==> src/rtl/reg_scoreboard_if.sv <==
// Issue/retire bus between decode, writeback and the register write-pending scoreboard.
interface reg_scoreboard_if #(
    parameter int unsigned NREGS = 20,
    parameter int unsigned AW    = 5
);
    logic             issue_valid;
    logic [AW-1:0]    issue_rs1;
    logic [AW-1:0]    issue_rs2;
    logic             issue_rs1_used;
    logic             issue_rs2_used;
    logic [AW-1:0]    issue_rd;
    logic             issue_rd_we;
    logic             issue_ready;
    logic             wb_we;
    logic [AW-1:0]    wb_rd;
    logic             flush;
    logic [NREGS-1:0] busy_mask;
    logic [7:0]       inflight_cnt;
    logic [15:0]      stall_cnt;
    logic             wb_err;

    modport master (
        output issue_valid, issue_rs1, issue_rs2, issue_rs1_used, issue_rs2_used,
               issue_rd, issue_rd_we, wb_we, wb_rd, flush,
        input  issue_ready, busy_mask, inflight_cnt, stall_cnt, wb_err
    );

    modport slave (
        input  issue_valid, issue_rs1, issue_rs2, issue_rs1_used, issue_rs2_used,
               issue_rd, issue_rd_we, wb_we, wb_rd, flush,
        output issue_ready, busy_mask, inflight_cnt, stall_cnt, wb_err
    );
endinterface

==> src/rtl/reg_scoreboard.sv <==
// Write-pending scoreboard: per-register in-flight write counters, RAW/WAW-saturation
// issue stall, retire bookkeeping and stall/error statistics.
module reg_scoreboard #(
    parameter int unsigned NREGS  = 20,
    parameter int unsigned AW     = 5,
    parameter int unsigned CW     = 2,
    parameter int unsigned PC_REG = 19
) (
    input logic            clk,
    input logic            reset,
    reg_scoreboard_if.slave sb
);
    localparam logic [CW-1:0] CNT_MAX = '1;
    localparam int unsigned   ICW     = 8;
    localparam int unsigned   SCW     = 16;

    logic [CW-1:0]    cnt_q [NREGS];
    logic [CW-1:0]    cnt_d [NREGS];
    logic [NREGS-1:0] inc_vec;
    logic [NREGS-1:0] dec_vec;
    logic [NREGS-1:0] busy_q, busy_d;
    logic [ICW-1:0]   infl_q, infl_d;
    logic [SCW-1:0]   stall_q;
    logic             wb_err_q;
    logic             err_set;
    logic             hazard;
    logic             fire;

    // L0 and PC are never written by the register file, nor is anything past NREGS.
    function automatic logic is_tracked(input int unsigned r);
        return (r != 0) && (r != PC_REG) && (r < NREGS);
    endfunction

    // RAW on any used source, or WAW when the destination counter is full.
    always_comb begin
        hazard = 1'b0;
        for (int unsigned r = 0; r < NREGS; r++) begin
            if (is_tracked(r) && cnt_q[r] != '0) begin
                if (sb.issue_rs1_used && sb.issue_rs1 == AW'(r)) hazard = 1'b1;
                if (sb.issue_rs2_used && sb.issue_rs2 == AW'(r)) hazard = 1'b1;
            end
            if (is_tracked(r) && cnt_q[r] == CNT_MAX &&
                sb.issue_rd_we && sb.issue_rd == AW'(r)) hazard = 1'b1;
        end
    end

    assign sb.issue_ready = !sb.flush && !hazard;
    assign fire           = sb.issue_valid && sb.issue_ready;

    always_comb begin
        inc_vec = '0;
        dec_vec = '0;
        for (int unsigned r = 0; r < NREGS; r++) begin
            inc_vec[r] = fire && sb.issue_rd_we && sb.issue_rd == AW'(r);
            dec_vec[r] = sb.wb_we && sb.wb_rd == AW'(r);
        end
    end

    // Flush wins over both issue and retire, and suppresses the retire error.
    always_comb begin
        err_set = 1'b0;
        busy_d  = '0;
        infl_d  = '0;
        for (int unsigned r = 0; r < NREGS; r++) begin
            cnt_d[r] = cnt_q[r];
            if (sb.flush) begin
                cnt_d[r] = '0;
            end else if (is_tracked(r)) begin
                if (inc_vec[r] && !dec_vec[r]) begin
                    cnt_d[r] = cnt_q[r] + CW'(1);
                end else if (dec_vec[r] && !inc_vec[r]) begin
                    if (cnt_q[r] != '0) cnt_d[r] = cnt_q[r] - CW'(1);
                    else                err_set  = 1'b1;
                end
            end
            busy_d[r] = cnt_d[r] != '0;
            infl_d    = infl_d + ICW'(cnt_d[r]);
        end
    end

    always_ff @(posedge clk or posedge reset) begin
        if (reset) begin
            for (int unsigned r = 0; r < NREGS; r++) cnt_q[r] <= '0;
            busy_q   <= '0;
            infl_q   <= '0;
            stall_q  <= '0;
            wb_err_q <= 1'b0;
        end else begin
            cnt_q    <= cnt_d;
            busy_q   <= busy_d;
            infl_q   <= infl_d;
            wb_err_q <= wb_err_q | err_set;
            if (sb.issue_valid && !sb.issue_ready && stall_q != '1)
                stall_q <= stall_q + SCW'(1);
        end
    end

    assign sb.busy_mask    = busy_q;
    assign sb.inflight_cnt = infl_q;
    assign sb.stall_cnt    = stall_q;
    assign sb.wb_err       = wb_err_q;
endmodule

==> src/flat_wrapper.sv <==
// flat-port wrapper written by rule: the top's interface ports become plain ports
module reg_scoreboard_flat 
#(
    parameter int unsigned NREGS  = 20,
    parameter int unsigned AW     = 5,
    parameter int unsigned CW     = 2,
    parameter int unsigned PC_REG = 19
)
  (clk, reset, sb_issue_valid, sb_issue_rs1, sb_issue_rs2, sb_issue_rs1_used, sb_issue_rs2_used, sb_issue_rd, sb_issue_rd_we, sb_wb_we, sb_wb_rd, sb_flush, sb_issue_ready, sb_busy_mask, sb_inflight_cnt, sb_stall_cnt, sb_wb_err);
  reg_scoreboard_if #(.NREGS(NREGS), .AW(AW)) sb_i ();
  input logic clk;
  input logic reset;
  input wire logic [$bits(sb_i.issue_valid)-1:0] sb_issue_valid;
  input wire logic [$bits(sb_i.issue_rs1)-1:0] sb_issue_rs1;
  input wire logic [$bits(sb_i.issue_rs2)-1:0] sb_issue_rs2;
  input wire logic [$bits(sb_i.issue_rs1_used)-1:0] sb_issue_rs1_used;
  input wire logic [$bits(sb_i.issue_rs2_used)-1:0] sb_issue_rs2_used;
  input wire logic [$bits(sb_i.issue_rd)-1:0] sb_issue_rd;
  input wire logic [$bits(sb_i.issue_rd_we)-1:0] sb_issue_rd_we;
  input wire logic [$bits(sb_i.wb_we)-1:0] sb_wb_we;
  input wire logic [$bits(sb_i.wb_rd)-1:0] sb_wb_rd;
  input wire logic [$bits(sb_i.flush)-1:0] sb_flush;
  output wire logic [$bits(sb_i.issue_ready)-1:0] sb_issue_ready;
  output wire logic [$bits(sb_i.busy_mask)-1:0] sb_busy_mask;
  output wire logic [$bits(sb_i.inflight_cnt)-1:0] sb_inflight_cnt;
  output wire logic [$bits(sb_i.stall_cnt)-1:0] sb_stall_cnt;
  output wire logic [$bits(sb_i.wb_err)-1:0] sb_wb_err;
  assign sb_i.issue_valid = sb_issue_valid;
  assign sb_i.issue_rs1 = sb_issue_rs1;
  assign sb_i.issue_rs2 = sb_issue_rs2;
  assign sb_i.issue_rs1_used = sb_issue_rs1_used;
  assign sb_i.issue_rs2_used = sb_issue_rs2_used;
  assign sb_i.issue_rd = sb_issue_rd;
  assign sb_i.issue_rd_we = sb_issue_rd_we;
  assign sb_i.wb_we = sb_wb_we;
  assign sb_i.wb_rd = sb_wb_rd;
  assign sb_i.flush = sb_flush;
  assign sb_issue_ready = sb_i.issue_ready;
  assign sb_busy_mask = sb_i.busy_mask;
  assign sb_inflight_cnt = sb_i.inflight_cnt;
  assign sb_stall_cnt = sb_i.stall_cnt;
  assign sb_wb_err = sb_i.wb_err;
  reg_scoreboard #(.NREGS(NREGS), .AW(AW), .CW(CW), .PC_REG(PC_REG)) u_core (.clk(clk), .reset(reset), .sb(sb_i));
endmodule
==> config.mk <==
export PLATFORM = ihp-sg13g2
export DESIGN_NAME = reg_scoreboard_flat
export DESIGN_NICKNAME = d
export VERILOG_FILES = /design/src/rtl/reg_scoreboard_if.sv /design/src/rtl/reg_scoreboard.sv /design/src/flat_wrapper.sv
export SDC_FILE = /design/constraint.sdc
export NUM_CORES = 1
export LEC_CHECK = 0
export ABC_CLOCK_PERIOD_IN_PS = 5200
export BUFFER_PORTS_ARGS = -buffer_cell sg13g2_buf_2
export CAP_MARGIN = 10
export CORE_MARGIN = 22
export CORE_UTILIZATION = 45
export DETAILED_ROUTE_END_ITERATION = 8
export PLACE_DENSITY_LB_ADDON = 0.05
export SLEW_MARGIN = 20
export SYNTH_ARGS = -nofsm -noshare
export SYNTH_HDL_FRONTEND = slang
export SYNTH_SLANG_ARGS = --single-unit
==> constraint.sdc <==
create_clock -name clk -period 5.2 [get_ports clk]
set_input_delay 0 -clock clk [delete_from_list [all_inputs] [get_ports clk]]
set_output_delay 0 -clock clk [all_outputs]
set_load 0.03 [all_outputs]
**Word level (Yosys, flattened, before mapping)**

Index checks and enable logic that the tools add are counted.

- Add/sub/neg operators: 56
- Multiply operators: 0
- Div/mod/pow operators: 0
- Order comparisons: 0
- Eq/ne operators: 91
- Shift-type cells: 0
- Muxes and demuxes: 218
- Bitwise operators: 1
- Reduce and logical (&&, ||, !) cells: 226

Operators with widths:

| operator | count |
|---|---|
| 5-bit by 4-bit equality test with 1-bit output (second input constant) | 32 |
| 1-bit logical AND | 149 |
| 2-bit two-way mux | 74 |
| 8-bit by 2-bit adder with 8-bit output | 18 |
| 1-bit two-way mux | 144 |
| 5-bit by 3-bit equality test with 1-bit output (second input constant) | 16 |
| 2-bit nonzero test | 38 |
| 5-bit equality test (second input constant) | 12 |
| 5-bit by 2-bit equality test with 1-bit output (second input constant) | 8 |
| 1-bit zero test | 39 |
| 2-bit by 1-bit adder with 2-bit output (second input constant) | 18 |
| 2-bit equality test (second input constant) | 18 |
| 2-bit by 1-bit subtractor with 2-bit output (second input constant) | 18 |
| 5-bit by 1-bit equality test with 1-bit output (second input constant) | 4 |
| 16-bit by 1-bit adder with 16-bit output (second input constant) | 1 |
| 16-bit inequality test (second input constant) | 1 |
| 2-bit by 2-bit adder with 3-bit output | 1 |
| 1-bit OR | 1 |

- Bits in registers: 85
- Bits in latches: 0
- Bits in writable memories: 0
- Memory bits (read-only): 0
- Input bits: 28
- Output and inout port bits: 46
- Logic and storage cells: 616
- Memories kept: 0

**Logic depth before layout (Yosys ltp)**

Gate-level depths: netlist (run 1).

- Word-level depth: 153
- Mapped depth: 28
- Depth with buffers taken out: 22

**Worst setup path before layout (run 1)**

OpenSTA, ideal clock, no wires.

- Path type: register to register
- From: register u_core.cnt_q[26] (netlist bit)
- To: register u_core.infl_q[4] (netlist: u_core.sb.inflight_cnt[4])
- Setup time: 0.134 ns
- Arrival time: 3.396 ns
- Required time: 5.066 ns
- Setup slack: 1.670 ns
- Cell stages (with the launch flop): 26
- Buffers on the path: 4
- Period minus slack after synthesis: 3.530 ns
- Path through: dfrbpq_1 -> buf_8 -> or2_1 -> a221oi_1 -> o21ai_1 -> a221oi_1 -> nand4_1 -> buf_4 -> or4_1 -> buf_4 -> a221oi_1 -> nand3b_1 -> nand4_1 -> nor4_1 -> or4_2 -> xnor2_1 -> xnor2_1 -> nand3_1 -> o21ai_1 -> buf_1 -> xnor2_1 -> mux2_1 -> or4_1 -> nor2_1 -> nor3_1 -> nor4_2

RTL lines:

| item | RTL line | RTL |
|---|---|---|
| from (decl) | reg_scoreboard.sv:17 | `logic [CW-1:0] cnt_q [NREGS];` |
| from (signal assigned) | reg_scoreboard.sv:89 | `cnt_q <= cnt_d;` |
| to (signal assigned) | reg_scoreboard.sv:91 | `infl_q <= infl_d;` |
| to (decl) | reg_scoreboard.sv:22 | `logic [ICW-1:0] infl_q, infl_d;` |

==> impl_metrics.py, run 1 <==
metrics = {
    "timing": {
        "timing.final.ws_setup_ps": 821,
        "final_hold_viol_count": 0,
        "finalCritPeriodShare": 0.842,
        "setup_viol": 0,
        "relSlewSlack": 0.744,
        "min_period_ps": 4380,
        "drv_slew": 0,
        "grt_setup_unrepaired": "false",
        "worst_pin_slew_ps": 643,
        "finalClockSkew_ps": 18.4,
        "final.setup.tns_ps": 0,
        "maxClockFrequency_mhz": 228,
        "drv_fanout": 1,
    },
    "global_routing": {
        "grt_start_max_net_pins": 17,
        "grt.overflow.total": 0,
        "grt_pass1_wl_um": 51600,
        "grt_use_total": 0.0933,
        "grt_pass1_vias": 7632,
        "antenna_found_initial": 0,
    },
    "min_path": {
        "hold_depth": 4,
        "hold_path_class": "in2reg",
    },
    "worst_setup_path": {
        "crit_path_top_delay_cell": "nor4_1",
        "required_ps": 5370,
        "crit_path_start_kind": "flip-flop",
        "end_kind": "flip-flop",
        "crit_fanout": 8,
        "critPathKind": "reg2reg",
        "crit_chain": "or2_1 -> a221oi_1 -> o21ai_1 -> a221oi_1 -> nand4_1 -> buf_1 -> nor4_1 -> mux2_1 -> nand2_1 -> inv_1 -> a22oi_1 -> nor4_1 -> or4_2 -> xnor2_1 -> xnor2_1 -> xnor2_1 -> xnor2_1 -> o21ai_1 -> a221oi_1 -> or4_1 -> nor2_1 -> nand2b_1 -> xor2_1",
        "cp_data_arrival_time_ps": 4550,
        "slowest_delay_ps": 330,
        "worstRegToRegCells": 23,
        "crit_path_frequent_cell": "xnor2_1",
    },
    "run": {
        "max-cap-violations": 0,
    },
    "synth": {
        "synthCells": 1091,
        "syn-mean-instance-area_sq_um": 12.9,
        "synth_top_cell_area_share": 0.289,
        "synth_cell_types": 38,
        "ys_warn_count": 1,
        "seq_area_frac_synth": 0.289,
        "yosysTopAreaCell": "dfrbpq_1",
        "synth_seq_cells": 83,
        "yosys-top-cells-area": "dfrbpq_1 (29%), o21ai_1 (5.8%), xnor2_1 (5.3%)",
        "syn-cell-area_sq_mm": 0.0141,
    },
    "cts": {
        "ctsHtreeMaxLevel": 4,
        "cts_tree": "done",
        "clk_pin_slew_ps": 30,
        "numCtsBuffers": 17,
        "cts_resized": 0,
        "root_buffer": "buf_8",
        "clk_latency_ps": 310,
        "clock-sinks": 83,
        "postCtsHoldBufs": 1,
        "cts.path.max_buffers": 2,
        "cts_setup_buffers": 0,
    },
    "die": {
        "dieHeight_um": 221,
        "die_w_um": 221,
        "io_pins": 74,
        "rows": 46,
        "tap_cells": 0,
        "initial_utilization": 0.458,
        "die-area_sq_mm": 0.0488,
        "design.core.area_sq_mm": 0.0307,
    },
    "cells_and_area": {
        "areaGrowthSynthToFinish_pct": 6.23,
        "nNetsFinal": 1165,
        "final_common_cell": "nand2_1",
        "diodes": 0,
        "fillCellCount": 1911,
        "final_cell_mix": "nand2_1 (93), o21ai_1 (90), nor2_1 (88)",
        "drive_above_1_share": 0.0915,
    },
    "drt": {
        "wl_metal2_um": 17500,
        "metal3_length_um": 14800,
        "drtAntennaViolNets": 0,
        "dr.first_iter.drc_count": 457,
        "route.metal4.wl_um": 1790,
        "drt-total-wl_um": 34100,
        "drc": 0,
        "drt-vias-per-instance": 6.83,
        "dr.pass1.iters": 5,
        "vias": 7846,
        "wl_per_cell_um": 29.7,
    },
    "place": {
        "place_congestion": 0.578,
        "io_buffer_count": 71,
        "hpwl_um": 28200,
        "post-place-ws_ps": 907,
    },
    "pwr": {
        "ir_drop_uv": 2690,
        "power.leakage_nw": 1040,
        "power_density_mw_per_mm2": 117,
    },
    "run_status": {
        "violations": "fanout limit",
        "outcome": "finished with violations",
    },
}
[final timing paths]
kind / startpoint / end / slack (ps)
setup reg to reg: u_core.cnt_q[35] / u_core.sb.inflight_cnt[3] / 820
hold / removal: sb_issue_valid / u_core.sb.stall_cnt[7] / 40
min in group asynchronous: reset / u_core.sb.stall_cnt[3] / 380
hold reg to reg: u_core.sb.wb_err / u_core.sb.wb_err / 280
max in group asynchronous: reset / u_core.cnt_q[4] / 3820
setup / recovery: u_core.cnt_q[35] / u_core.sb.inflight_cnt[3] / 820
[cells in the mapped netlist]
| cell | number |
|---|---|
| a21o_1 | 35 |
| a21oi_1 | 62 |
| a21oi_2 | 3 |
| a221oi_1 | 15 |
| a22oi_1 | 17 |
| and2_1 | 45 |
| and3_1 | 7 |
| and4_1 | 13 |
| buf_1 | 58 |
| buf_2 | 16 |
| buf_4 | 14 |
| buf_8 | 9 |
| dfrbpq_1 | 83 |
| inv_1 | 44 |
| mux2_1 | 19 |
| mux2_2 | 1 |
| nand2_1 | 93 |
| nand2_2 | 3 |
| nand2b_1 | 31 |
| nand2b_2 | 1 |
| nand3_1 | 65 |
| nand3b_1 | 15 |
| nand4_1 | 39 |
| nor2_1 | 88 |
| nor2_2 | 2 |
| nor2b_1 | 25 |
| nor3_1 | 36 |
| nor3_2 | 1 |
| nor4_1 | 26 |
| nor4_2 | 5 |
| o21ai_1 | 90 |
| or2_1 | 41 |
| or3_1 | 12 |
| or4_1 | 9 |
| or4_2 | 1 |
| tielo | 1 |
| xnor2_1 | 51 |
| xor2_1 | 15 |
[report_power, final]
| group | switching (mW) | internal (mW) | total, mW |
|---|---|---|---|
| logic | 0.0952 | 0.0483 | 0.144 |
| clock network | 0.222 | 0.468 | 0.691 |
| registers | 0.0184 | 0.898 | 0.916 |
| total | 0.336 | 1.41 | 1.75 |
[cells by family (layout without fill, tap and decap cells)]
logic type / after synthesis / after routing / synth area share
AND/OR/NAND/NOR: 558 / 558 / 0.369
AO/OA/AOI/OAI: 222 / 222 / 0.161
buffers and inverters: 141 / 197 / 0.0868
flip-flops: 83 / 83 / 0.289
XOR/XNOR: 66 / 66 / 0.0681
multiplexers: 20 / 20 / 0.0259
other: 1 / 2 / 0.000516
[through the flow]
stage	utilization	hold slack [ps]	cells	cell area [sq um]	power [mW]
floorplan	-	160	1092	14100	1.02
global placement	0.460	257	1117	14100	1.07
finish	0.487	36.2	1148	15000	1.75
detailed placement	0.460	257	1117	14100	1.07
global route	0.487	14.6	1148	15000	1.81
CTS	0.487	17.9	1148	15000	1.76
[registers in the layout, indices dropped and copies added, names as in the netlist]
register and cells:
u_core.sb.inflight_cnt 6, u_core.cnt_q 40, u_core.sb.busy_mask 20, u_core.sb.stall_cnt 16, u_core.sb.wb_err 1
[final cells by class]
class | instances | area, sq um | share of cell area
inverters | 44 | 240 | 0.0160
tie cells | 2 | 14.5 | 0.000971
clock buffers | 17 | 749 | 0.0501
repair buffers | 123 | 1030 | 0.0689
flip-flops and latches | 83 | 4070 | 0.272
clock inverters | 13 | 70.8 | 0.00473
multi-input cells | 866 | 8780 | 0.587
[critical path: cells and delay by family (launching register included)]
| family | cells | cell delay, ps |
|---|---|---|
| simple gates | 9 | 1710 |
| xor+xnor | 5 | 670 |
| buf+inv | 2 | 290 |
| flops | 1 | 230 |
| mux | 1 | 230 |
| compound gates | 6 | 1080 |
[layer usage]
layer,global-route usage,part of all wire
Metal2,0.234,0.51
Metal3,0.144,0.43
Metal4,0.00522,0.052
Metal5,0,0.00044
No activity file was read; power rests on OpenSTA's default activity.
==> inputs of run 2 (changes only) <==
--- a/config.mk
+++ b/config.mk
@@ -5,7 +5,7 @@
 export SDC_FILE = /design/constraint.sdc
 export NUM_CORES = 1
 export LEC_CHECK = 0
-export ABC_CLOCK_PERIOD_IN_PS = 5200
+export ABC_CLOCK_PERIOD_IN_PS = 3800
 export BUFFER_PORTS_ARGS = -buffer_cell sg13g2_buf_2
 export CAP_MARGIN = 10
 export CORE_MARGIN = 22
==> constraint.sdc (replaced) <==
create_clock -name clk -period 3.8 [get_ports clk]
set_input_delay 0 -clock clk [delete_from_list [all_inputs] [get_ports clk]]
set_output_delay 0 -clock clk [all_outputs]
set_load 0.03 [all_outputs]
==> run 2 against run 1 <==
The flow finishes with violations (fanout limit, setup timing); clock skew fell by 13 ps; highest routed layer unchanged; combinational power rose by 47%; global-route usage rose by 0.58 points; critical endpoint is now u_core.sb.inflight_cnt[5]; total power rose by 38%; clock power rose by 38%.
==> impl_metrics.py, run 2 (synthesis results as in run 1) <==
metrics = {
    "worst_setup_path": {
        "critPathKind": "reg2reg",
        "cp_data_arrival_time_ps": 4020,
        "crit_fanout": 7,
        "required_ps": 3980,
        "crit_path_start_kind": "flip-flop",
        "end_kind": "flip-flop",
    },
    "min_path": {
        "hold_path_class": "in2async",
    },
    "drt": {
        "wl_per_cell_um": 27.6,
        "drt-vias-per-instance": 6.38,
        "dr.pass1.iters": 5,
        "drtAntennaViolNets": 0,
        "drc": 0,
        "drt-total-wl_um": 37200,
        "dr.first_iter.drc_count": 488,
        "vias": 8594,
    },
    "cells_and_area": {
        "regArea_sq_mm": 0.00408,
        "final_common_cell": "buf_1",
        "fillCellCount": 1843,
        "largest_register": "u_core.cnt_q",
        "largest_reg_flops": 40,
        "post-route-util": 0.546,
        "areaGrowthSynthToFinish_pct": 19.2,
        "diodes": 0,
        "multi_input_area_sq_mm": 0.00896,
        "drive_above_1_share": 0.136,
        "nNetsFinal": 1365,
        "final_cell_mix": "buf_1 (209), buf_2 (104), nand2_1 (92)",
    },
    "timing": {
        "drv_slew": 0,
        "relSlewSlack": 0.803,
        "worst_pin_slew_ps": 493,
        "finalClockSkew_ps": 5.13,
        "final.setup.tns_ps": -118,
        "grt_setup_unrepaired": "true",
        "drv_fanout": 1,
        "timing.final.ws_setup_ps": -46.1,
        "min_period_ps": 3850,
        "maxClockFrequency_mhz": 260,
        "final_hold_viol_count": 0,
        "setup_viol": 3,
        "finalCritPeriodShare": 1.01,
    },
    "run_status": {
        "violations": "fanout limit, setup timing",
        "outcome": "finished with violations",
    },
    "die": {
        "rows": 46,
        "die_w_um": 221,
        "io_pins": 74,
        "dieHeight_um": 221,
        "tap_cells": 0,
        "die-area_sq_mm": 0.0488,
        "design.core.area_sq_mm": 0.0307,
        "initial_utilization": 0.458,
    },
    "cts": {
        "numCtsBuffers": 17,
        "clk_pin_slew_ps": 30,
        "clk_latency_ps": 300,
        "root_buffer": "buf_8",
        "ctsHtreeMaxLevel": 4,
        "cts.path.max_buffers": 2,
        "clock-sinks": 83,
        "cts_tree": "done",
    },
    "global_routing": {
        "grt_use_total": 0.0991,
        "grt_pass1_vias": 8242,
        "grt_pass1_wl_um": 55000,
        "grt_start_max_net_pins": 17,
        "antenna_found_initial": 0,
        "grt.overflow.total": 0,
    },
    "run": {
        "max-cap-violations": 0,
    },
    "place": {
        "place_congestion": 0.552,
        "io_buffer_count": 71,
        "post-place-ws_ps": -80.3,
        "hpwl_um": 30100,
    },
    "pwr": {
        "ir_drop_uv": 3140,
        "power_density_mw_per_mm2": 144,
        "power.leakage_nw": 945,
    },
}
run 2: per-stage QoR:
step / power [mW] / std cells / hold slack, ps / area, sq um
floorplan: 1.40 / 1092 / 160 / 14100
global placement: 1.47 / 1270 / 245 / 15300
detailed placement: 1.47 / 1270 / 246 / 15300
CTS: 2.43 / 1308 / 14.8 / 16200
global route: 2.49 / 1348 / 21.7 / 16800
finish: 2.42 / 1348 / 27.0 / 16800
run 2: timing repair:
item,CTS,global route
hold endpoints to repair,3,0
setup buffers,7,43
setup endpoints to repair,3,4
hold buffers,1,0
gates resized for setup,6,44
pin swaps,7,71
run 2: critical path, cell delays in order (launching register included):
cell and delay [ps]:
dfrbpq_1 190, nor3_1 120, a21oi_1 50, a21o_1 160, a221oi_1 200, buf_1 130, and4_2 260, buf_2 130
nand4_1 120, nand3_1 110, buf_1 90, nand3_1 90, a21oi_1 180, nor4_2 80, or4_2 300, xnor2_1 110
xnor2_1 110, buf_2 110, a21oi_1 40, o21ai_1 150, buf_1 110, xnor2_1 100, mux2_1 190, or4_1 230
buf_1 100, nor2_1 70, a21o_1 110, a22oi_1 50
run 2: cell type report:
type                            count  share of cell area
Clock inverter                     13             0.00422
Clock buffer                       17              0.0447
Tie cell                            2            0.000866
Timing Repair Buffer              323               0.158
Inverter                           44              0.0143
Sequential cell                    83               0.243
Multi-Input combinational cell    866               0.535
run 2: final timing paths:
| kind | from | to | slack, ps | cells after the start |
|---|---|---|---|---|
| hold / removal | reset | u_core.cnt_q[17] | 30 | 2 |
| hold reg to reg | u_core.sb.wb_err | u_core.sb.wb_err | 280 | 2 |
| setup / recovery | u_core.cnt_q[14] | u_core.sb.inflight_cnt[5] | -50 | 27 |
| max in group asynchronous | reset | u_core.sb.stall_cnt[15] | 3110 | 5 |
| min in group clk | sb_issue_valid | u_core.sb.stall_cnt[7] | 40 | 4 |
| setup reg to reg | u_core.cnt_q[14] | u_core.sb.inflight_cnt[5] | -50 | 27 |
run 2: routing by layer:
layer / wire (um) / GRT usage / up-vias
Metal4: 2150 / 0.00375 / 8
Metal3: 15800 / 0.155 / 304
Metal5: 64 / 0 / -
Metal1: - / - / 4349
Metal2: 19300 / 0.249 / 3933
run 2: report_power, final:
part	switching, mW	internal [mW]
registers	0.0250	1.23
logic	0.136	0.0757
clock network	0.315	0.641
